This design was run with a modified .lib file in place of the original IHP SG13G2 PDK's. Gate delays, capacitances and power were changed (see the excerpt below), so these are not the results of the original IHP SG13G2. The PDK's .lef, .gds and wire RC files are unchanged.

===== config.mk =====
export PLATFORM = ihp-sg13g2
export DESIGN_NAME = data_mem_access
export DESIGN_NICKNAME = d
export VERILOG_FILES = /design/src/rtl/data_mem_access.sv
export SDC_FILE = /design/constraint.sdc
export NUM_CORES = 1
export LEC_CHECK = 0
export BUFFER_PORTS_ARGS = -buffer_cell sg13g2_buf_4
export CAP_MARGIN = 20
export CORE_UTILIZATION = 48
export DETAILED_ROUTE_END_ITERATION = 6
export LIB_FILES = /design/modified/sg13g2_stdcell_typ_1p20V_25C.lib
export PLACE_DENSITY = 0.82
export SETUP_SLACK_MARGIN = 0.2
export SYNTH_ARGS = -nofsm -noshare
export SYNTH_HDL_FRONTEND = slang
export SYNTH_SLANG_ARGS = --single-unit

===== constraint.sdc =====
create_clock -name clk -period 2.76 [get_ports clk]
set_input_delay 0.552 -clock clk [delete_from_list [all_inputs] [get_ports clk]]
set_output_delay 0.552 -clock clk [all_outputs]
set_load 0.02 [all_outputs]

===== src/rtl/data_mem_access.sv =====
// MEM-stage data memory access unit: alignment check, one outstanding
// req/addr_ok/data_ok bus transaction, pipeline stall and load-data extension.
module data_mem_access (
  input  logic        clk,
  input  logic        rst,
  input  logic        mem_en,
  input  logic [3:0]  mem_wmask,
  input  logic [3:0]  mem_rwidth,
  input  logic        load_signed,
  input  logic [31:0] addr,
  input  logic [31:0] wdata,
  input  logic        flush,
  output logic        stall,
  output logic        done,
  output logic [31:0] rdata,
  output logic        adel,
  output logic        ades,
  output logic        data_req,
  output logic        data_wr,
  output logic [1:0]  data_size,
  output logic [31:0] data_addr,
  output logic [31:0] data_wdata,
  input  logic        data_addr_ok,
  input  logic [31:0] data_rdata,
  input  logic        data_data_ok
);

  localparam int unsigned DW = 32;
  localparam int unsigned MW = 4;

  localparam logic [MW-1:0] W_WORD = 4'b1111;
  localparam logic [MW-1:0] W_HALF = 4'b0011;
  localparam logic [MW-1:0] W_BYTE = 4'b0001;

  localparam logic [1:0] SZ_BYTE = 2'b00;
  localparam logic [1:0] SZ_HALF = 2'b01;
  localparam logic [1:0] SZ_WORD = 2'b10;

  typedef enum logic [2:0] {
    S_IDLE,
    S_REQ,
    S_WAIT,
    S_DONE,
    S_DRAIN
  } state_t;

  state_t state_q, state_d;

  logic          is_load;
  logic          is_store;
  logic [MW-1:0] acc_width;
  logic          misaligned;
  logic          go;
  logic [1:0]    size_c;
  logic [DW-1:0] wdata_rep;

  logic [1:0]    off_q;
  logic [MW-1:0] rwidth_q;
  logic          signed_q;

  logic [7:0]    byte_sel;
  logic [15:0]   half_sel;
  logic [DW-1:0] load_ext;

  // Access decode: width, alignment and bus-facing store data.
  always_comb begin
    is_store   = |mem_wmask;
    is_load    = |mem_rwidth;
    acc_width  = is_store ? mem_wmask : mem_rwidth;
    misaligned = ((acc_width == W_WORD) && (addr[1:0] != 2'b00)) ||
                 ((acc_width == W_HALF) && addr[0]);
    size_c     = SZ_BYTE;
    wdata_rep  = {4{wdata[7:0]}};
    if (acc_width == W_WORD) begin
      size_c    = SZ_WORD;
      wdata_rep = wdata;
    end else if (acc_width == W_HALF) begin
      size_c    = SZ_HALF;
      wdata_rep = {2{wdata[15:0]}};
    end
  end

  assign adel = mem_en & is_load & misaligned;
  assign ades = mem_en & is_store & misaligned;
  assign go   = mem_en & ~misaligned & ~flush;

  // Next-state and stall. An addr_ok that coincides with flush still leaves a
  // response in flight, so it is drained rather than dropped.
  always_comb begin
    state_d = state_q;
    stall   = 1'b0;
    unique case (state_q)
      S_IDLE: begin
        if (go) begin
          state_d = S_REQ;
          stall   = 1'b1;
        end
      end
      S_REQ: begin
        stall = ~flush;
        if (data_addr_ok) begin
          state_d = flush ? S_DRAIN : S_WAIT;
        end else if (flush) begin
          state_d = S_IDLE;
        end
      end
      S_WAIT: begin
        stall = ~flush;
        if (flush) begin
          state_d = data_data_ok ? S_IDLE : S_DRAIN;
        end else if (data_data_ok) begin
          state_d = S_DONE;
        end
      end
      S_DONE: begin
        state_d = S_IDLE;
      end
      S_DRAIN: begin
        stall = mem_en;
        if (data_data_ok) begin
          state_d = S_IDLE;
        end
      end
      default: begin
        state_d = S_IDLE;
      end
    endcase
  end

  // Load extraction from the latched byte offset and width.
  always_comb begin
    byte_sel = data_rdata[{off_q, 3'b000} +: 8];
    half_sel = off_q[1] ? data_rdata[31:16] : data_rdata[15:0];
    load_ext = data_rdata;
    if (rwidth_q == W_BYTE) begin
      load_ext = {{24{signed_q & byte_sel[7]}}, byte_sel};
    end else if (rwidth_q == W_HALF) begin
      load_ext = {{16{signed_q & half_sel[15]}}, half_sel};
    end
  end

  always_ff @(posedge clk) begin
    if (rst) begin
      state_q    <= S_IDLE;
      data_req   <= 1'b0;
      data_wr    <= 1'b0;
      data_size  <= SZ_BYTE;
      data_addr  <= '0;
      data_wdata <= '0;
      done       <= 1'b0;
      rdata      <= '0;
      off_q      <= 2'b00;
      rwidth_q   <= '0;
      signed_q   <= 1'b0;
    end else begin
      state_q  <= state_d;
      data_req <= (state_d == S_REQ);
      done     <= (state_d == S_DONE);
      if ((state_q == S_IDLE) && go) begin
        data_wr    <= is_store;
        data_size  <= size_c;
        data_addr  <= addr;
        data_wdata <= wdata_rep;
        off_q      <= addr[1:0];
        rwidth_q   <= mem_rwidth;
        signed_q   <= load_signed;
      end
      if ((state_q == S_WAIT) && data_data_ok && !flush && (rwidth_q != '0)) begin
        rdata <= load_ext;
      end
    end
  end

endmodule


===== ihp-sg13g2_excerpts/config.mk =====
# Excerpt of ihp-sg13g2/config.mk
# A value set with ?= is a default, which the design's own settings replace.
export DONT_USE_CELLS += \
sg13g2_lgcp_1 \
sg13g2_sighold \
sg13g2_slgcp_1 \
sg13g2_dfrbp_2
export IO_PLACER_V ?= Metal2
export IO_PLACER_H ?= Metal3
export CORE_MARGIN ?= 17.5
export PLACE_DENSITY ?= 0.65
export MIN_ROUTING_LAYER    ?= Metal2
export MAX_ROUTING_LAYER    ?= Metal5

===== ihp-sg13g2_excerpts/tech.lef =====
# Excerpt of ihp-sg13g2/lef/sg13g2_tech.lef
LAYER Metal2
  TYPE ROUTING ;
  DIRECTION VERTICAL ;
  PITCH 0.48 ;
  WIDTH 0.20 ;
END Metal2
LAYER Metal3
  TYPE ROUTING ;
  DIRECTION HORIZONTAL ;
  PITCH 0.42 ;
  WIDTH 0.20 ;
END Metal3
LAYER Metal4
  TYPE ROUTING ;
  DIRECTION VERTICAL ;
  PITCH 0.48 ;
  WIDTH 0.20 ;
END Metal4
LAYER Metal5
  TYPE ROUTING ;
  DIRECTION HORIZONTAL ;
  PITCH 0.42 ;
  WIDTH 0.20 ;
END Metal5
# Excerpt of ihp-sg13g2/lef/sg13g2_stdcell.lef
SITE CoreSite
  CLASS CORE ;
  SIZE 0.48 BY 3.78 ;
END CoreSite

===== ihp-sg13g2_excerpts/setRC.tcl =====
# Excerpt of ihp-sg13g2/setRC.tcl
# kohm/um and pF/um, for estimates until the routed wires are extracted.
set_layer_rc -layer Metal2 -resistance 2.53519E-03 -capacitance 1.69121E-04
set_layer_rc -layer Metal3 -resistance 1.54329E-03 -capacitance 1.82832E-04
set_layer_rc -layer Metal4 -resistance 6.31424E-04 -capacitance 1.66454E-04
set_layer_rc -layer Metal5 -resistance 6.84051E-04 -capacitance 8.57431E-05
set_wire_rc -signal -resistance 2.07259E-03 -capacitance 1.73072E-04
set_wire_rc -clock -resistance 2.48603E-03 -capacitance 1.44812E-04

===== ihp-sg13g2_excerpts/modified/cells.lib =====
/* modified .lib: these are not the original PDK's values */
/* An excerpt, not the whole library; the values are the modified ones that the flow read. It holds,
   for a selection of cell families, the type with the most total area after synthesis (run 1). It
   also covers part of the worst setup path after synthesis (run 1). Some of that path's arcs have
   their delay table, with only the index points near the path's slews and loads. Where several
   tables fit an arc's edges, the slowest sets its delay; tables that set no delay on this path are
   left out. The other tables are samples, cut to their first index points. Everything else is left
   out. */
/* /design/modified/sg13g2_stdcell_typ_1p20V_25C.lib (modified) */
library (sg13g2_stdcell_typ_1p20V_25C) {
  delay_model : table_lookup;
  capacitive_load_unit (1,pf);
  leakage_power_unit : "1pW";
  time_unit : "1ns";
  voltage_unit : "1V";
  nom_voltage : 1.2;
  power_lut_template (POWER_7x7ds1) {
    variable_1 : input_transition_time;
    variable_2 : total_output_net_capacitance;
  }
  lu_table_template (TIMING_DELAY_7x7ds1) {
    variable_1 : input_net_transition;
    variable_2 : total_output_net_capacitance;
  }
  power_lut_template (passive_POWER_7x1ds1) {
    variable_1 : input_transition_time;
  }
  cell (sg13g2_a21o_1) {
    area : 12.7008;
    pin (X) {
      direction : "output";
      function : "((A1*A2)+B1)";
      timing () {
        related_pin : "A2";
        timing_sense : positive_unate;
        timing_type : combinational;
        when : "!B1";
        cell_rise (TIMING_DELAY_7x7ds1) {
          index_1 ("0.3294, 0.6408");
          index_2 ("0.001, 0.0234");
          values ( \
            "0.24134, 0.341342", \
            "0.313301, 0.420248" \
          );
        }
      }
    }
    pin (A1) {
      direction : "input";
      capacitance : 0.00277193;
      rise_capacitance : 0.00276418;
      fall_capacitance : 0.00277969;
    }
    pin (A2) {
      direction : "input";
      capacitance : 0.00286349;
      rise_capacitance : 0.00290842;
      fall_capacitance : 0.00281855;
    }
    pin (B1) {
      direction : "input";
      capacitance : 0.00268426;
      rise_capacitance : 0.00274988;
      fall_capacitance : 0.00261866;
    }
  }
  cell (sg13g2_a221oi_1) {
    area : 14.5152;
    cell_leakage_power : 209.948;
    pin (Y) {
      direction : "output";
      function : "!((A1*A2)+(B1*B2)+C1)";
    }
    pin (A1) {
      direction : "input";
      capacitance : 0.00302588;
      rise_capacitance : 0.00300008;
      fall_capacitance : 0.00305169;
    }
    pin (A2) {
      direction : "input";
      capacitance : 0.00306252;
      rise_capacitance : 0.00311178;
      fall_capacitance : 0.00301327;
    }
    pin (B1) {
      direction : "input";
      capacitance : 0.00298302;
      rise_capacitance : 0.00297453;
      fall_capacitance : 0.00299151;
    }
    pin (B2) {
      direction : "input";
      capacitance : 0.003081;
      rise_capacitance : 0.00314695;
      fall_capacitance : 0.00301506;
    }
    pin (C1) {
      direction : "input";
      capacitance : 0.00291302;
      rise_capacitance : 0.00299204;
      fall_capacitance : 0.002834;
    }
  }
  cell (sg13g2_and4_1) {
    area : 14.5152;
    cell_leakage_power : 191.405;
    pin (X) {
      direction : "output";
      function : "(A*B*C*D)";
      timing () {
        related_pin : "A";
        timing_sense : positive_unate;
        timing_type : combinational;
        cell_rise (TIMING_DELAY_7x7ds1) {
          index_1 ("0.0186, 0.0966, 0.174");
          index_2 ("0.001, 0.0234");
          values ( \
            "0.143367, 0.247779", \
            "0.181264, 0.28654", \
            "0.212216, 0.318648" \
          );
        }
      }
    }
    pin (A) {
      direction : "input";
      capacitance : 0.00232237;
      rise_capacitance : 0.00230927;
      fall_capacitance : 0.00233548;
    }
    pin (B) {
      direction : "input";
      capacitance : 0.00244587;
      rise_capacitance : 0.00247965;
      fall_capacitance : 0.00241208;
    }
    pin (C) {
      direction : "input";
      capacitance : 0.00244137;
      rise_capacitance : 0.00248427;
      fall_capacitance : 0.00239846;
    }
    pin (D) {
      direction : "input";
      capacitance : 0.00244917;
      rise_capacitance : 0.00250132;
      fall_capacitance : 0.002397;
    }
  }
  cell (sg13g2_buf_1) {
    area : 7.2576;
    cell_leakage_power : 196.364;
    pin (X) {
      direction : "output";
      function : "A";
    }
    pin (A) {
      direction : "input";
      capacitance : 0.00194652;
      rise_capacitance : 0.00197175;
      fall_capacitance : 0.00192128;
    }
  }
  cell (sg13g2_buf_2) {
    area : 9.072;
    pin (X) {
      direction : "output";
      function : "A";
      timing () {
        related_pin : "A";
        timing_sense : positive_unate;
        timing_type : combinational;
        cell_rise (TIMING_DELAY_7x7ds1) {
          index_1 ("0.0186, 0.0966");
          index_2 ("0.001, 0.0468");
          values ( \
            "0.107651, 0.242308", \
            "0.179536, 0.316268" \
          );
        }
        cell_fall (TIMING_DELAY_7x7ds1) {
          index_1 ("0.0186, 0.0966");
          index_2 ("0.001, 0.0468, 0.078");
          values ( \
            "0.117212, 0.235331, 0.302796", \
            "0.186871, 0.307486, 0.375114" \
          );
        }
      }
    }
    pin (A) {
      direction : "input";
      capacitance : 0.00225256;
      rise_capacitance : 0.00229018;
      fall_capacitance : 0.00221495;
    }
  }
  cell (sg13g2_buf_8) {
    area : 23.5872;
    pin (X) {
      direction : "output";
      function : "A";
      timing () {
        related_pin : "A";
        timing_sense : positive_unate;
        timing_type : combinational;
        cell_rise (TIMING_DELAY_7x7ds1) {
          index_1 ("0.0186, 0.0966, 0.174");
          index_2 ("0.001, 0.1872");
          values ( \
            "0.107271, 0.247125", \
            "0.179863, 0.321974", \
            "0.22709, 0.372972" \
          );
        }
      }
    }
    pin (A) {
      direction : "input";
      capacitance : 0.00736657;
      rise_capacitance : 0.00748961;
      fall_capacitance : 0.00724354;
    }
  }
  cell (sg13g2_dfrbpq_1) {
    area : 48.9888;
    cell_leakage_power : 566.673;
    pin (Q) {
      direction : "output";
      function : "IQ";
      timing () {
        related_pin : "CLK";
        timing_sense : non_unate;
        timing_type : rising_edge;
        cell_rise (TIMING_DELAY_7x7ds1) {
          index_1 ("0.0186, 0.0966");
          index_2 ("0.001, 0.0234");
          values ( \
            "0.189138, 0.268083", \
            "0.234598, 0.314239" \
          );
        }
      }
    }
    pin (CLK) {
      direction : "input";
      capacitance : 0.00207726;
      rise_capacitance : 0.00222701;
      fall_capacitance : 0.00190255;
      internal_power () {
        rise_power (passive_POWER_7x1ds1) {
          index_1 ("0.0186, 0.0966, 0.174");
          values ( \
            "0.0124829, 0.0120464, 0.0120762" \
          );
        }
      }
    }
    pin (D) {
      direction : "input";
      capacitance : 0.00106471;
      rise_capacitance : 0.00105715;
      fall_capacitance : 0.00107229;
    }
    pin (RESET_B) {
      direction : "input";
      capacitance : 0.00381499;
      rise_capacitance : 0.00382244;
      fall_capacitance : 0.00380879;
    }
    ff (IQ,IQN) {
      clear : "RESET_B'";
      clocked_on : "CLK";
      next_state : "D";
    }
  }
  cell (sg13g2_inv_1) {
    area : 5.4432;
    cell_leakage_power : 136.087;
    pin (Y) {
      direction : "output";
      function : "!(A)";
      timing () {
        related_pin : "A";
        timing_sense : negative_unate;
        timing_type : combinational;
        cell_rise (TIMING_DELAY_7x7ds1) {
          index_1 ("0.0186, 0.0966");
          index_2 ("0.001, 0.0234");
          values ( \
            "0.0230325, 0.0950845", \
            "0.0446134, 0.142664" \
          );
        }
      }
    }
    pin (A) {
      direction : "input";
      capacitance : 0.00309685;
      rise_capacitance : 0.00315274;
      fall_capacitance : 0.00304097;
    }
  }
  cell (sg13g2_mux2_1) {
    area : 18.144;
    cell_leakage_power : 541.946;
    pin (X) {
      direction : "output";
      function : "(!S*A0)+(S*A1)";
      timing () {
        related_pin : "A0";
        timing_sense : positive_unate;
        timing_type : combinational;
        cell_rise (TIMING_DELAY_7x7ds1) {
          index_1 ("0.0186, 0.0966");
          index_2 ("0.001, 0.0234, 0.039");
          values ( \
            "0.125975, 0.238582, 0.309363", \
            "0.182603, 0.295741, 0.366676" \
          );
        }
      }
      internal_power () {
        related_pin : "S";
        rise_power (POWER_7x7ds1) {
          index_1 ("0.0186, 0.0966");
          index_2 ("0.001, 0.0234, 0.039");
          values ( \
            "0.0123444, 0.012862, 0.0128994", \
            "0.0122202, 0.0127116, 0.012791" \
          );
        }
      }
    }
    pin (A0) {
      direction : "input";
      capacitance : 0.00222444;
      rise_capacitance : 0.00225841;
      fall_capacitance : 0.00219046;
    }
    pin (A1) {
      direction : "input";
      capacitance : 0.00230769;
      rise_capacitance : 0.00234152;
      fall_capacitance : 0.00227386;
    }
    pin (S) {
      direction : "input";
      capacitance : 0.00404025;
      rise_capacitance : 0.00407727;
      fall_capacitance : 0.00400322;
    }
  }
  cell (sg13g2_nand3_1) {
    area : 9.072;
    cell_leakage_power : 98.5188;
    pin (Y) {
      direction : "output";
      function : "!(A*B*C)";
      timing () {
        related_pin : "B";
        timing_sense : negative_unate;
        timing_type : combinational;
        cell_fall (TIMING_DELAY_7x7ds1) {
          index_1 ("0.0186, 0.0966, 0.174");
          index_2 ("0.001, 0.0234");
          values ( \
            "0.0996987, 0.352762", \
            "0.148293, 0.417132", \
            "0.180337, 0.476123" \
          );
        }
      }
    }
    pin (A) {
      direction : "input";
      capacitance : 0.00279338;
      rise_capacitance : 0.00282827;
      fall_capacitance : 0.00275849;
    }
    pin (B) {
      direction : "input";
      capacitance : 0.00291921;
      rise_capacitance : 0.00302146;
      fall_capacitance : 0.00281695;
    }
    pin (C) {
      direction : "input";
      capacitance : 0.00288979;
      rise_capacitance : 0.00300724;
      fall_capacitance : 0.00277235;
    }
  }
  cell (sg13g2_nor2_1) {
    area : 7.2576;
    pin (Y) {
      direction : "output";
      function : "!(A+B)";
      timing () {
        related_pin : "B";
        timing_sense : negative_unate;
        timing_type : combinational;
        cell_rise (TIMING_DELAY_7x7ds1) {
          index_1 ("0.0966, 0.174");
          index_2 ("0.001, 0.0234, 0.039");
          values ( \
            "0.0938925, 0.327133, 0.472343", \
            "0.113785, 0.380683, 0.527966" \
          );
        }
      }
    }
    pin (A) {
      direction : "input";
      capacitance : 0.00258458;
      rise_capacitance : 0.00256035;
      fall_capacitance : 0.0026088;
    }
    pin (B) {
      direction : "input";
      capacitance : 0.0024812;
      rise_capacitance : 0.00254385;
      fall_capacitance : 0.00241854;
    }
  }
  cell (sg13g2_nor2b_1) {
    area : 9.072;
    cell_leakage_power : 259.213;
    pin (Y) {
      direction : "output";
      function : "!(A+!B_N)";
      internal_power () {
        related_pin : "B_N";
        rise_power (POWER_7x7ds1) {
          index_1 ("0.0186, 0.0966");
          index_2 ("0.001, 0.0234");
          values ( \
            "0.00454047, 0.00471453", \
            "0.0044368, 0.00465958" \
          );
        }
      }
    }
    pin (A) {
      direction : "input";
      capacitance : 0.00248496;
      rise_capacitance : 0.00254777;
      fall_capacitance : 0.00242214;
    }
    pin (B_N) {
      direction : "input";
      capacitance : 0.00192604;
      rise_capacitance : 0.00195171;
      fall_capacitance : 0.00190038;
    }
  }
  cell (sg13g2_nor4_2) {
    area : 21.7728;
    pin (Y) {
      direction : "output";
      function : "!(A+B+C+D)";
      timing () {
        related_pin : "A";
        timing_sense : negative_unate;
        timing_type : combinational;
        cell_rise (TIMING_DELAY_7x7ds1) {
          index_1 ("0.0186, 0.0966, 0.174");
          index_2 ("0.001, 0.0468");
          values ( \
            "0.179038, 0.621644", \
            "0.220023, 0.663513", \
            "0.246836, 0.694963" \
          );
        }
      }
    }
    pin (A) {
      direction : "input";
      capacitance : 0.00489505;
      rise_capacitance : 0.0048385;
      fall_capacitance : 0.00495159;
    }
    pin (B) {
      direction : "input";
      capacitance : 0.00485959;
      rise_capacitance : 0.00484484;
      fall_capacitance : 0.00487432;
    }
    pin (C) {
      direction : "input";
      capacitance : 0.00482125;
      rise_capacitance : 0.00484513;
      fall_capacitance : 0.00479737;
    }
    pin (D) {
      direction : "input";
      capacitance : 0.00470387;
      rise_capacitance : 0.00486088;
      fall_capacitance : 0.00454687;
    }
  }
  cell (sg13g2_o21ai_1) {
    area : 9.072;
    cell_leakage_power : 250.747;
    pin (Y) {
      direction : "output";
      function : "!((A1+A2)*B1)";
      timing () {
        related_pin : "A1";
        timing_sense : negative_unate;
        timing_type : combinational;
        cell_rise (TIMING_DELAY_7x7ds1) {
          index_1 ("0.0186, 0.0966");
          index_2 ("0.001, 0.0234");
          values ( \
            "0.0895676, 0.29966", \
            "0.127767, 0.343083" \
          );
        }
      }
    }
    pin (A1) {
      direction : "input";
      capacitance : 0.00269724;
      rise_capacitance : 0.00277134;
      fall_capacitance : 0.00262314;
    }
    pin (A2) {
      direction : "input";
      capacitance : 0.00267248;
      rise_capacitance : 0.00282203;
      fall_capacitance : 0.00252293;
    }
    pin (B1) {
      direction : "input";
      capacitance : 0.0025677;
      rise_capacitance : 0.0026397;
      fall_capacitance : 0.00249571;
    }
  }
  cell (sg13g2_or3_1) {
    area : 12.7008;
    cell_leakage_power : 176.788;
    pin (X) {
      direction : "output";
      function : "(A+B+C)";
      timing () {
        related_pin : "A";
        timing_sense : positive_unate;
        timing_type : combinational;
        cell_rise (TIMING_DELAY_7x7ds1) {
          index_1 ("0.0186, 0.0966, 0.174");
          index_2 ("0.001, 0.0234, 0.039");
          values ( \
            "0.075531, 0.15467, 0.205811", \
            "0.123367, 0.202968, 0.254062", \
            "0.15589, 0.236768, 0.287818" \
          );
        }
      }
    }
    pin (A) {
      direction : "input";
      capacitance : 0.00204944;
      rise_capacitance : 0.0020578;
      fall_capacitance : 0.00204109;
    }
    pin (B) {
      direction : "input";
      capacitance : 0.00199683;
      rise_capacitance : 0.00202586;
      fall_capacitance : 0.0019678;
    }
    pin (C) {
      direction : "input";
      capacitance : 0.00189843;
      rise_capacitance : 0.00197452;
      fall_capacitance : 0.00182236;
    }
  }
  cell (sg13g2_tiehi) {
    area : 7.2576;
    cell_leakage_power : 114.39;
    pin (L_HI) {
      direction : "output";
      function : "1";
    }
  }
  cell (sg13g2_xor2_1) {
    area : 14.5152;
    cell_leakage_power : 249.503;
    pin (X) {
      direction : "output";
      function : "(A^B)";
      timing () {
        related_pin : "A";
        timing_sense : non_unate;
        timing_type : combinational;
        cell_rise (TIMING_DELAY_7x7ds1) {
          index_1 ("0.0186, 0.0966");
          index_2 ("0.001, 0.0234");
          values ( \
            "0.100422, 0.326041", \
            "0.149351, 0.382642" \
          );
        }
      }
    }
    pin (A) {
      direction : "input";
      capacitance : 0.00608999;
      rise_capacitance : 0.00616247;
      fall_capacitance : 0.00601749;
    }
    pin (B) {
      direction : "input";
      capacitance : 0.00544375;
      rise_capacitance : 0.00552978;
      fall_capacitance : 0.00535772;
    }
  }
}

Results with the modified .lib:
The excerpt's cells in the synthesized netlist (run 1)
Instances and area: dfrbpq_1 (number 109, area of all instances 5339.8 µm²); mux2_1 (number 63, area of all instances 1143.1 µm²); nor2b_1 (number 108, area of all instances 979.8 µm²); a221oi_1 (number 40, area of all instances 580.6 µm²); nand3_1 (number 32, area of all instances 290.3 µm²); buf_1 (number 39, area of all instances 283.0 µm²); inv_1 (number 36, area of all instances 196.0 µm²); o21ai_1 (number 21, area of all instances 190.5 µm²); nor2_1 (number 23, area of all instances 166.9 µm²); a21o_1 (number 12, area of all instances 152.4 µm²); buf_2 (number 16, area of all instances 145.2 µm²); and4_1 (number 8, area of all instances 116.1 µm²); buf_8 (number 4, area of all instances 94.3 µm²); or3_1 (number 7, area of all instances 88.9 µm²); nor4_2 (number 1, area of all instances 21.8 µm²); xor2_1 (number 1, area of all instances 14.5 µm²); tiehi (number 1, area of all instances 7.3 µm²); types not in the excerpt (16) (number 137, area of all instances 1512.8 µm²); all cells (number 658, area of all instances 11323.3 µm²).

Cell delays on the worst setup path before layout (run 1)
Ideal clock, no wire load.

Kind: input -> output. Arrival at the input port: 0.5520 ns.

Arcs: buf_2 (arc A to X, edge in and out fall to fall, slew at the input 0.0000 ns, load 0.0147 pF, arc delay 0.1358 ns, output arrival 0.6878 ns); nor4_2 (arc A to Y, edge in and out fall to rise, slew at the input 0.0674 ns, load 0.0201 pF, arc delay 0.3897 ns, output arrival 1.0775 ns); a21o_1 (arc A2 to X, edge in and out rise to rise, slew at the input 0.3732 ns, load 0.0161 pF, arc delay 0.3197 ns, output arrival 1.3972 ns); buf_8 (arc A to X, edge in and out rise to rise, slew at the input 0.1120 ns, load 0.0290 pF, arc delay 0.2108 ns, output arrival 1.6080 ns); buf_2 (arc A to X, edge in and out rise to rise, slew at the input 0.0616 ns, load 0.0304 pF, arc delay 0.2345 ns, output arrival 1.8425 ns); nand3_1 (arc B to Y, edge in and out rise to fall, slew at the input 0.1404 ns, load 0.0050 pF, arc delay 0.2175 ns, output arrival 2.0600 ns); nor2_1 (arc B to Y, edge in and out fall to rise, slew at the input 0.1486 ns, load 0.0200 pF, arc delay 0.3243 ns, output arrival 2.3843 ns).

Arrival time: 2.3843 ns. Data required time: 2.2080 ns. Slack: -0.1763 ns.

Results with the modified .lib:
==> flow_metrics.env, run 1 <==
export IMPL_status="finished, violations left"
export IMPL_failed_checks="fanout limit, setup timing"
export IMPL_num_io_pins=215
export IMPL_ys_warn_count=1
export IMPL_finalSetupViolCount=11
export IMPL_fin_crit_ns=3.103
export IMPL_muxShareOfSynthArea=0.1279
export IMPL_start_util=0.4891
export IMPL_antenna_cells=0
export IMPL_synth_simple_area_share=0.1995
export IMPL_yosysUniqueCellTypes=33
export IMPL_drive_above_1_share=0.2554
export IMPL_clk_transition_reported_paths_ns=0.06
export IMPL_grt_first_pass_wirelength_um=43290
export IMPL_cts_buffers_inserted=17
export IMPL_syn_area_per_cell_um2=17.21
export IMPL_maxSlewHeadroom=0.8209
export IMPL_syn2layout_area_growth_pct=46.96
export IMPL_critPathKind="in -> out"
export IMPL_syn_area_um2=11320
export IMPL_synth_comb_area_leader="simple AND/OR/NAND/NOR gates"
export IMPL_cts_hold_buf=0
export IMPL_dr_wl_metal3_um=12770
export IMPL_clkPwrFrac=0.304
export IMPL_cp_required_ns=2.21
export IMPL_grt_pass1_vias=6097
export IMPL_grtUsageTotal=0.1065
export IMPL_core_um2=23150
export IMPL_synth_main_ff_cell="dfrbpq_1"
export IMPL_drc=0
export IMPL_rsz0062_at_grt="yes"
export IMPL_critPathCaptureType="primary output"
export IMPL_cp_max_fo=3
export IMPL_synth_xor_xnor_area_share=0.001282
export IMPL_ys_seq_elements=109
export IMPL_cts_max_level=4
export IMPL_final_cells=1069
export IMPL_fmax_mhz=322.2
export IMPL_slowest_delay_ns=0.45
export IMPL_cap_violations=0
export IMPL_metal2_length_um=15280
export IMPL_drtAntennaViolNets=0
export IMPL_clk_latency_ns=0.59
export IMPL_tritoncts="built"
export IMPL_power_switching_mw=0.6270
export IMPL_crit_chain="buf_16 -> buf_1 -> nor4_2 -> a22oi_1 -> o21ai_1 -> nand3_1 -> nor2_2 -> buf_8"
export IMPL_rows=40
export IMPL_p_sw_frac=0.1432
export IMPL_die_x_um=188.6
export IMPL_cts_buffer_depth=2
export IMPL_topRoutingLayerUsed="Metal4"
export IMPL_via_per_inst=5.566
export IMPL_place_inst=1022
export IMPL_drv_fanout=1
export IMPL_totalWireLength_um=28950
export IMPL_cp_top_family="simple AND/OR/NAND/NOR gates"
export IMPL_ir_drop_v=0.005211
export IMPL_well_tap_count=0
export IMPL_worst_path_max_delay_cell="nand3_1"
export IMPL_setup_slack_ns=-0.3435
export IMPL_hold_viol=0
export IMPL_fin_crit_sh=1.124
export IMPL_tightest_slew_ns=0.4490
export IMPL_vias=5950
export IMPL_synthCells=658
export IMPL_fin_nets=1179
export IMPL_worstPathArrival_ns=2.55
export IMPL_drv_slew=0
export IMPL_total_power_mw=4.378
export IMPL_die_area_um2=35570
export IMPL_dp_hpwl_um=23470
export IMPL_internal_power_mw=3.750
export IMPL_seq_area_frac_synth=0.4716
export IMPL_grt_antenna_before_repair=0
export IMPL_hold_path_class="in -> reg"
export IMPL_share_seq_of_total_power=0.572
export IMPL_combPwrFrac=0.124
export IMPL_finClkSkew_ns=0.005436
export IMPL_clock_sinks=109
export IMPL_grt_ovfl_total=0
export IMPL_io_buffers=214
export IMPL_cts_root_buf="buf_8"
export IMPL_wl_per_cell_um=27.08
export IMPL_wl_metal4_um=902
export IMPL_cp_start_kind="input port"
export IMPL_place_congestion=0.5771
export IMPL_grt_max_degree=17
export IMPL_die_y_um=188.6
export IMPL_cp_num_buf_inv=3
export IMPL_p_leak_nw=996.7
export IMPL_drt_pass1_iter_count=4
export IMPL_power_density_nw_per_um2=263.1
export IMPL_synth_compound_area_frac=0.1306
export IMPL_first_iter_violations=485
## power by group through the flow
stage	logic [mW]	clock network (mW)	registers [mW]
after floorplan	0.257	0	2.57
after detailed placement	0.508	0	2.55
final	0.542	1.33	2.50
after global routing	0.581	1.42	2.50
after global placement	0.502	0	2.55
after CTS	0.524	1.36	2.50
## state kept, by name, indices dropped and copies added, names as in the netlist
| name | flops |
|---|---|
| data_wr | 1 |
| data_wdata | 32 |
| done | 1 |
| signed_q | 1 |
| rdata | 32 |
| data_size | 2 |
| data_addr | 32 |
| rwidth_q | 4 |
| state_q | 3 |
| data_req | 1 |
## layer usage
layer	track usage	vias up
Metal4	0	0
Metal3	0.1702	165
Metal5	0	-
Metal2	0.2664	2663
Metal1	-	3122
## cell usage after synthesis, types with 2 or more instances
library cell / instances / area, um2
nand3b_1: 2 / 25.40
buf_2: 16 / 145.2
inv_1: 36 / 196.0
or4_1: 3 / 43.55
mux2_1: 63 / 1143
nor3_1: 14 / 127.0
nor2b_1: 108 / 979.8
a21oi_2: 2 / 29.03
dfrbpq_1: 109 / 5340
buf_1: 39 / 283.0
a22oi_1: 10 / 108.5
nor2_1: 23 / 166.9
or3_1: 7 / 88.91
a221oi_1: 40 / 580.6
nand2_1: 32 / 232.2
or2_1: 2 / 18.14
and2_1: 4 / 36.29
buf_8: 4 / 94.35
a21oi_1: 46 / 417.3
a21o_1: 12 / 152.4
nand2b_1: 2 / 18.14
o21ai_1: 21 / 190.5
and4_1: 8 / 116.1
buf_4: 4 / 58.06
nand3_1: 32 / 290.3
and3_1: 4 / 50.80
nand4_1: 2 / 21.77
mux4_1: 8 / 304.8
## worst paths after layout
path         slack (ns)           start              to  cells after the start
min                0.23           flush      state_q[1]                      2
max               -0.34    mem_wmask[0]            adel                      8
max reg2reg        0.45      state_q[1]       rdata[26]                      5
min reg2reg        0.40  data_wdata[30]  data_wdata[30]                      2
## area by class of cell
type | instances | area [um2]
multi-input combinational | 449 | 5242
clock buffer | 20 | 776.6
timing repair buffer | 346 | 4297
fill | 1047 | 6510
tie | 109 | 791.1
sequential | 109 | 5340
inverter | 36 | 196.0
## placed cells by master (no fill, tap or decap), drive strengths merged, types with 3 or more instances in the layout
cell type  count
buf          366
dfrbpq       109
tiehi        109
nor2b        108
mux2          63
a21oi         48
a221oi        40
inv           36
nand3         32
nand2         32
nor2          24
o21ai         21
nor3          14
a21o          12
a22oi         10
and4           8
mux4           8
or3            7
and2           4
and3           4
or4            3
## stage by stage
step | setup TNS [ns] | hold slack (ns) | util | setup WS, ns | area [um2]
4_1_cts | -0.02601 | 0.1958 | 0.7117 | -0.01314 | 16480
5_1_grt | -5.624 | 0.1784 | 0.7188 | -0.5354 | 16640
2_1_floorplan | 0 | 0.4312 | - | 0.02068 | 12210
3_5_place_dp | -4.356 | 0.3807 | 0.6664 | -0.2176 | 15430
3_3_place_gp | -1.607 | 0.3732 | 0.6664 | -0.09654 | 15430
6_report | -2.910 | 0.2290 | 0.7188 | -0.3435 | 16640
## logic make-up (layout without fill, tap and decap cells)
logic type,after synthesis,count (layout)
buf+inv,99,402
xor+xnor,1,1
simple gates,246,246
other cells,1,109
compound gates,131,131
mux,71,71
flops,109,109
## what timing repair did
action                                  CTS  global route
gates resized for setup                  13            23
setup buffers                            21             6
endpoints found under the setup margin    3            24
hold endpoints to repair                  0             0
pin swaps                                23            15
gates cloned                              0             0
Power figures use the tool's default switching activity.
==> run 2, diff against run 1 <==
ABC_AREA = 1   (was not set)
CORE_UTILIZATION = 47   (was 48)
PLACE_DENSITY = 0.81   (was 0.82)
Results with the modified .lib:
==> flow_metrics.env, run 2 <==
export IMPL_status="finished, violations left"
export IMPL_failed_checks="fanout limit, setup timing"
export IMPL_antenna_cells=0
export IMPL_grtUsageTotal=0.1018
export IMPL_totalWireLength_um=27690
export IMPL_rsz0062_at_grt="yes"
export IMPL_seq_area_frac_synth=0.4868
export IMPL_synth_common_cells="o21ai_1, dfrbpq_1, nor2_1, nor2_2, a21oi_1"
export IMPL_well_tap_count=0
export IMPL_syn_area_per_cell_um2=15.81
export IMPL_grt_antenna_before_repair=0
export IMPL_timing_rr_start="state_q[0]"
export IMPL_p_leak_nw=1052
export IMPL_tritoncts="built"
export IMPL_dp_hpwl_um=22070
export IMPL_critPathKind="in -> reg"
export IMPL_core_um2=23010
export IMPL_worstPathArrival_ns=3.55
export IMPL_tightest_slew_ns=0.3960
export IMPL_drv_fanout=1
export IMPL_cts_root_buf="buf_8"
export IMPL_ys_seq_elements=109
export IMPL_clk_latency_ns=0.60
export IMPL_cts_max_level=4
export IMPL_fin_crit_ns=3.091
export IMPL_finClkSkew_ns=0.005089
export IMPL_wl_metal4_um=1001
export IMPL_min_delay_start="rst"
export IMPL_hold_ws_ns=0.2133
export IMPL_io_buffers=214
export IMPL_drive_above_1_share=0.3252
export IMPL_die_area_um2=35260
export IMPL_vias=5907
export IMPL_ir_drop_v=0.003546
export IMPL_cts_buffer_depth=2
export IMPL_drc=0
export IMPL_yosys_area_top_type="dfrbpq_1"
export IMPL_maxSlewHeadroom=0.8421
export IMPL_fmax_mhz=323.6
export IMPL_drtAntennaViolNets=0
export IMPL_die_y_um=187.8
export IMPL_first_iter_violations=346
export IMPL_setup_slack_ns=-0.3306
export IMPL_place_congestion=0.5953
export IMPL_place_inst=1061
export IMPL_rows=40
export IMPL_cp_top_family="buffers and inverters"
export IMPL_dpl_worst_slack_ns=-0.08694
export IMPL_yosysTopAreaCellShare=0.4868
export IMPL_fin_crit_sh=1.120
export IMPL_cp_required_ns=3.22
export IMPL_clk_transition_reported_paths_ns=0.07
export IMPL_via_per_inst=5.336
export IMPL_cp_start_kind="input port"
export IMPL_final_area_um2=16150
export IMPL_startpoint="mem_wmask[0]"
export IMPL_cts_buffers_inserted=17
export IMPL_cp_num_buf_inv=17
export IMPL_yosysUniqueCellTypes=27
export IMPL_num_io_pins=215
export IMPL_cap_violations=0
export IMPL_largest_registers="data_addr x32, data_wdata x32, rdata x32"
export IMPL_worst_path_max_delay_cell="buf_1"
export IMPL_die_x_um=187.8
export IMPL_syn_area_um2=10970
export IMPL_crit_chain="buf_16 -> nor2_2 -> nand2_2 -> buf_1 -> buf_1 -> buf_1 -> buf_1 -> buf_1 -> buf_1 -> buf_1 -> buf_1 -> buf_1 -> buf_1 -> buf_1 -> buf_1 -> buf_1 -> buf_1 -> buf_1 -> buf_1 -> nor2_2 -> nor2_2"
export IMPL_metal2_length_um=14670
export IMPL_drt_pass1_iter_count=4
export IMPL_cts_hold_buf=0
export IMPL_fin_nets=1217
export IMPL_setup_tns_ns=-1.103
export IMPL_start_util=0.4768
export IMPL_cp_max_fo=3
export IMPL_dr_wl_metal3_um=11990
export IMPL_synthCells=694
export IMPL_synth_area_leaders="dfrbpq_1, o21ai_1, nor2_2"
export IMPL_syn2layout_area_growth_pct=47.19
export IMPL_clock_sinks=109
export IMPL_ys_warn_count=1
export IMPL_hold_path_class="in -> reg"
export IMPL_cp_common_cell="buf_1"
export IMPL_drv_slew=0
export IMPL_synth_main_ff_cell="dfrbpq_1"
export IMPL_critPathCaptureType="flop"
export IMPL_placed_area_um2=14580
export IMPL_slowest_delay_ns=0.21
export IMPL_finalSetupViolCount=8
export IMPL_grt_max_degree=17
export IMPL_hold_viol=0
export IMPL_final_cells=1107
export IMPL_wl_per_cell_um=25.02
export IMPL_layout_commonest_cell="buf_4"
export IMPL_synth_most_common_cell="o21ai_1"
export IMPL_power_density_nw_per_um2=274.6
export IMPL_grt_first_pass_wirelength_um=40740
export IMPL_nFillCells=1072
export IMPL_grt_pass1_vias=5923
export IMPL_grt_ovfl_total=0
export IMPL_final_cell_mix="buf_4, o21ai_1, dfrbpq_1, tiehi, nor2_1"
-- run 2: power breakdown --
group / switching, mW / internal [mW] / total, mW
Combinational: 0.256 / 0.292 / 0.549
Clock: 0.388 / 0.961 / 1.35
Sequential: 0.0328 / 2.50 / 2.54
Total: 0.677 / 3.76 / 4.43
-- run 2: path summary, 6_finish.rpt --
kind	end	slack, ns	cells past startpoint
worst max-delay path	data_wr	-0.33	21
worst min-delay path	state_q[0]	0.21	2
worst max register to register	data_addr[16]	0.30	10
worst min register to register	rdata[17]	0.45	2
-- run 2: area by class of cell --
cell class / instances / area (um2) / area share
Sequential cell: 109 / 5340 / 0.3307
Timing Repair Buffer: 332 / 4560 / 0.2824
Multi-Input combinational cell: 491 / 4416 / 0.2735
Tie cell: 109 / 791.1 / 0.04899
Clock buffer: 20 / 776.6 / 0.04810
Inverter: 46 / 263.1 / 0.01629
-- run 2: metrics by stage --
step | power [mW] | util
final | 4.434 | 0.7018
after global routing | 4.560 | 0.7018
after CTS | 4.396 | 0.6760
after detailed placement | 3.063 | 0.6339
after global placement | 3.054 | 0.6339
after floorplan | 2.853 | -
-- run 2: logic make-up after synthesis --
logic type      synth area share
flops                     0.4868
other cells            0.0006616
simple gates              0.2028
buf+inv                   0.1126
compound gates            0.1972
-- run 2: per-layer routing --
layer,GRT usage,part of all wire,vias to the layer above
Metal1,-,-,3107
Metal2,0.2627,0.53,2609
Metal3,0.1561,0.43,187
Metal4,0.0005043,0.036,4
Metal5,0,0.00079,-
-- run 2: what timing repair did --
item	4_1_cts	5_1_grt
setup buffers	17	9
resized for setup	8	67
endpoints found under the setup margin	4	75
pin swaps	7	21
==> run 3, diff against run 2 <==
GPL_TIMING_DRIVEN = 0   (was not set)
Results with the modified .lib:
==> flow_metrics.env, run 3 (synthesis gave the netlist of run 2 again) <==
export IMPL_status="finished, violations left"
export IMPL_failed_checks="fanout limit, setup timing"
export IMPL_tritoncts="built"
export IMPL_p_sw_frac=0.1567
export IMPL_well_tap_count=0
export IMPL_totalWireLength_um=31680
export IMPL_cts_hold_buf=0
export IMPL_cts_buffer_depth=2
export IMPL_final_cells=1122
export IMPL_rr_endpoint="data_wdata[2]"
export IMPL_drc=0
export IMPL_startpoint="mem_wmask[2]"
export IMPL_die_y_um=187.8
export IMPL_cts_buffers_inserted=17
export IMPL_rows=40
export IMPL_whs_endpoint="rdata[31]"
export IMPL_clk_latency_ns=0.59
export IMPL_cts_root_buf="buf_8"
export IMPL_finalSetupViolCount=59
export IMPL_cap_violations=0
export IMPL_grt_pass1_vias=6128
export IMPL_first_iter_violations=469
export IMPL_critPathKind="in -> reg"
export IMPL_worstPathArrival_ns=3.91
export IMPL_finClkSkew_ns=0.01020
export IMPL_grtUsageTotal=0.1115
export IMPL_place_inst=1062
export IMPL_dpl_worst_slack_ns=-1.580
export IMPL_die_x_um=187.8
export IMPL_antenna_cells=0
export IMPL_final_util=0.7415
export IMPL_fin_nets=1232
export IMPL_hold_viol=0
export IMPL_clock_sinks=109
export IMPL_cp_max_fo=2
export IMPL_internal_power_mw=3.811
export IMPL_drive_above_1_share=0.3619
export IMPL_setup_tns_ns=-3.804
export IMPL_grt_ovfl_total=0
export IMPL_rsz0062_at_grt="yes"
export IMPL_final_cell_mix="buf_4, o21ai_1, dfrbpq_1, tiehi, nor2_1"
export IMPL_drtAntennaViolNets=0
export IMPL_r2r_slack_ns=0.19
export IMPL_min_delay_start="data_rdata[31]"
export IMPL_reg2regPathDepth=11
export IMPL_fmax_mhz=289.4
export IMPL_ir_drop_v=0.005690
export IMPL_placed_area_um2=15220
export IMPL_num_io_pins=215
export IMPL_dp_hpwl_um=23680
export IMPL_start_util=0.4768
export IMPL_maxSlewHeadroom=0.7995
export IMPL_wl_per_cell_um=28.23
export IMPL_syn2layout_area_growth_pct=55.51
export IMPL_p_leak_nw=998.9
export IMPL_fin_crit_sh=1.252
export IMPL_clk_transition_reported_paths_ns=0.07
export IMPL_fin_crit_ns=3.455
export IMPL_largest_registers="data_addr x32, data_wdata x32, rdata x32"
export IMPL_grt_first_pass_wirelength_um=44160
export IMPL_nFillCells=986
export IMPL_clkPwrFrac=0.299
export IMPL_holdPathStages=3
export IMPL_drv_fanout=1
export IMPL_via_per_inst=5.561
export IMPL_timing_rr_start="state_q[2]"
export IMPL_drv_slew=0
export IMPL_cp_start_kind="input port"
export IMPL_io_buffers=213
export IMPL_layout_commonest_cell="buf_4"
export IMPL_share_seq_of_total_power=0.561
export IMPL_setup_slack_ns=-0.6954
export IMPL_cp_required_ns=3.21
export IMPL_combPwrFrac=0.140
export IMPL_core_um2=23010
export IMPL_critPathCaptureType="flop"
export IMPL_vias=6240
export IMPL_power_switching_mw=0.7082
export IMPL_hold_ws_ns=0.2692
export IMPL_hold_path_class="in -> reg"
export IMPL_tightest_slew_ns=0.5026
export IMPL_total_power_mw=4.520
export IMPL_grt_antenna_before_repair=0
export IMPL_place_congestion=0.5913
export IMPL_grt_max_degree=17
export IMPL_die_area_um2=35260
export IMPL_power_density_nw_per_um2=265.0
export IMPL_cts_max_level=4
export IMPL_final_area_um2=17060
export IMPL_drt_pass1_iter_count=5
## run 3: worst max path at each step
| stage | to | slack, ns | cells after the start |
|---|---|---|---|
| floorplan | stall | 0.13 | 9 |
| global placement | stall | -0.35 | 11 |
| detailed placement | data_wdata[6] | -1.58 | 13 |
| CTS | stall | -0.21 | 12 |
| global route | data_wr | -0.90 | 23 |
| finish | data_wr | -0.70 | 23 |
## run 3: layout make-up
class                      instances  area (um2)  share of cell area
inverter                          46       263.1             0.01542
tie                              109       791.1             0.04637
sequential                       109        5340              0.3130
buffer                            47        1074             0.06297
clock buffer                      20       776.6             0.04552
multi-input combinational        491        4436              0.2601
timing repair buffer             300        4378              0.2566
## run 3: layer usage
metal / GRT usage / wire length (um) / vias to the layer above
Metal1: - / - / 3143
Metal2: 0.2804 / 16320 / 2814
Metal3: 0.1731 / 13310 / 277
Metal4: 0.003404 / 1937 / 6
Metal5: 0.001377 / 103 / -
## run 3: power by group through the flow
stage | logic, mW | registers (mW) | clock network [mW]
finish | 0.633 | 2.54 | 1.35
global route | 0.675 | 2.54 | 1.43
CTS | 0.571 | 2.53 | 1.37
detailed placement | 0.558 | 2.58 | 0
global placement | 0.521 | 2.58 | 0
floorplan | 0.237 | 2.62 | 0
## run 3: timing repair
action,in CTS,in global routing
pin swaps,8,17
setup buffers,26,14
gates resized for setup,38,74
endpoints found under the setup margin,101,100
## run 3: critical path: stages
cell and delay, ns:
buf_8 0.11, nor2_2 0.13, nand2_2 0.12, buf_1 0.18, buf_1 0.15, buf_1 0.15
buf_1 0.15, buf_1 0.15, buf_1 0.15, buf_1 0.15, buf_1 0.16, buf_1 0.20
buf_1 0.20, buf_1 0.15, buf_1 0.14, buf_1 0.16, buf_1 0.15, buf_1 0.13
buf_1 0.14, buf_1 0.16, buf_1 0.16, nor2_2 0.11, nor2_2 0.07
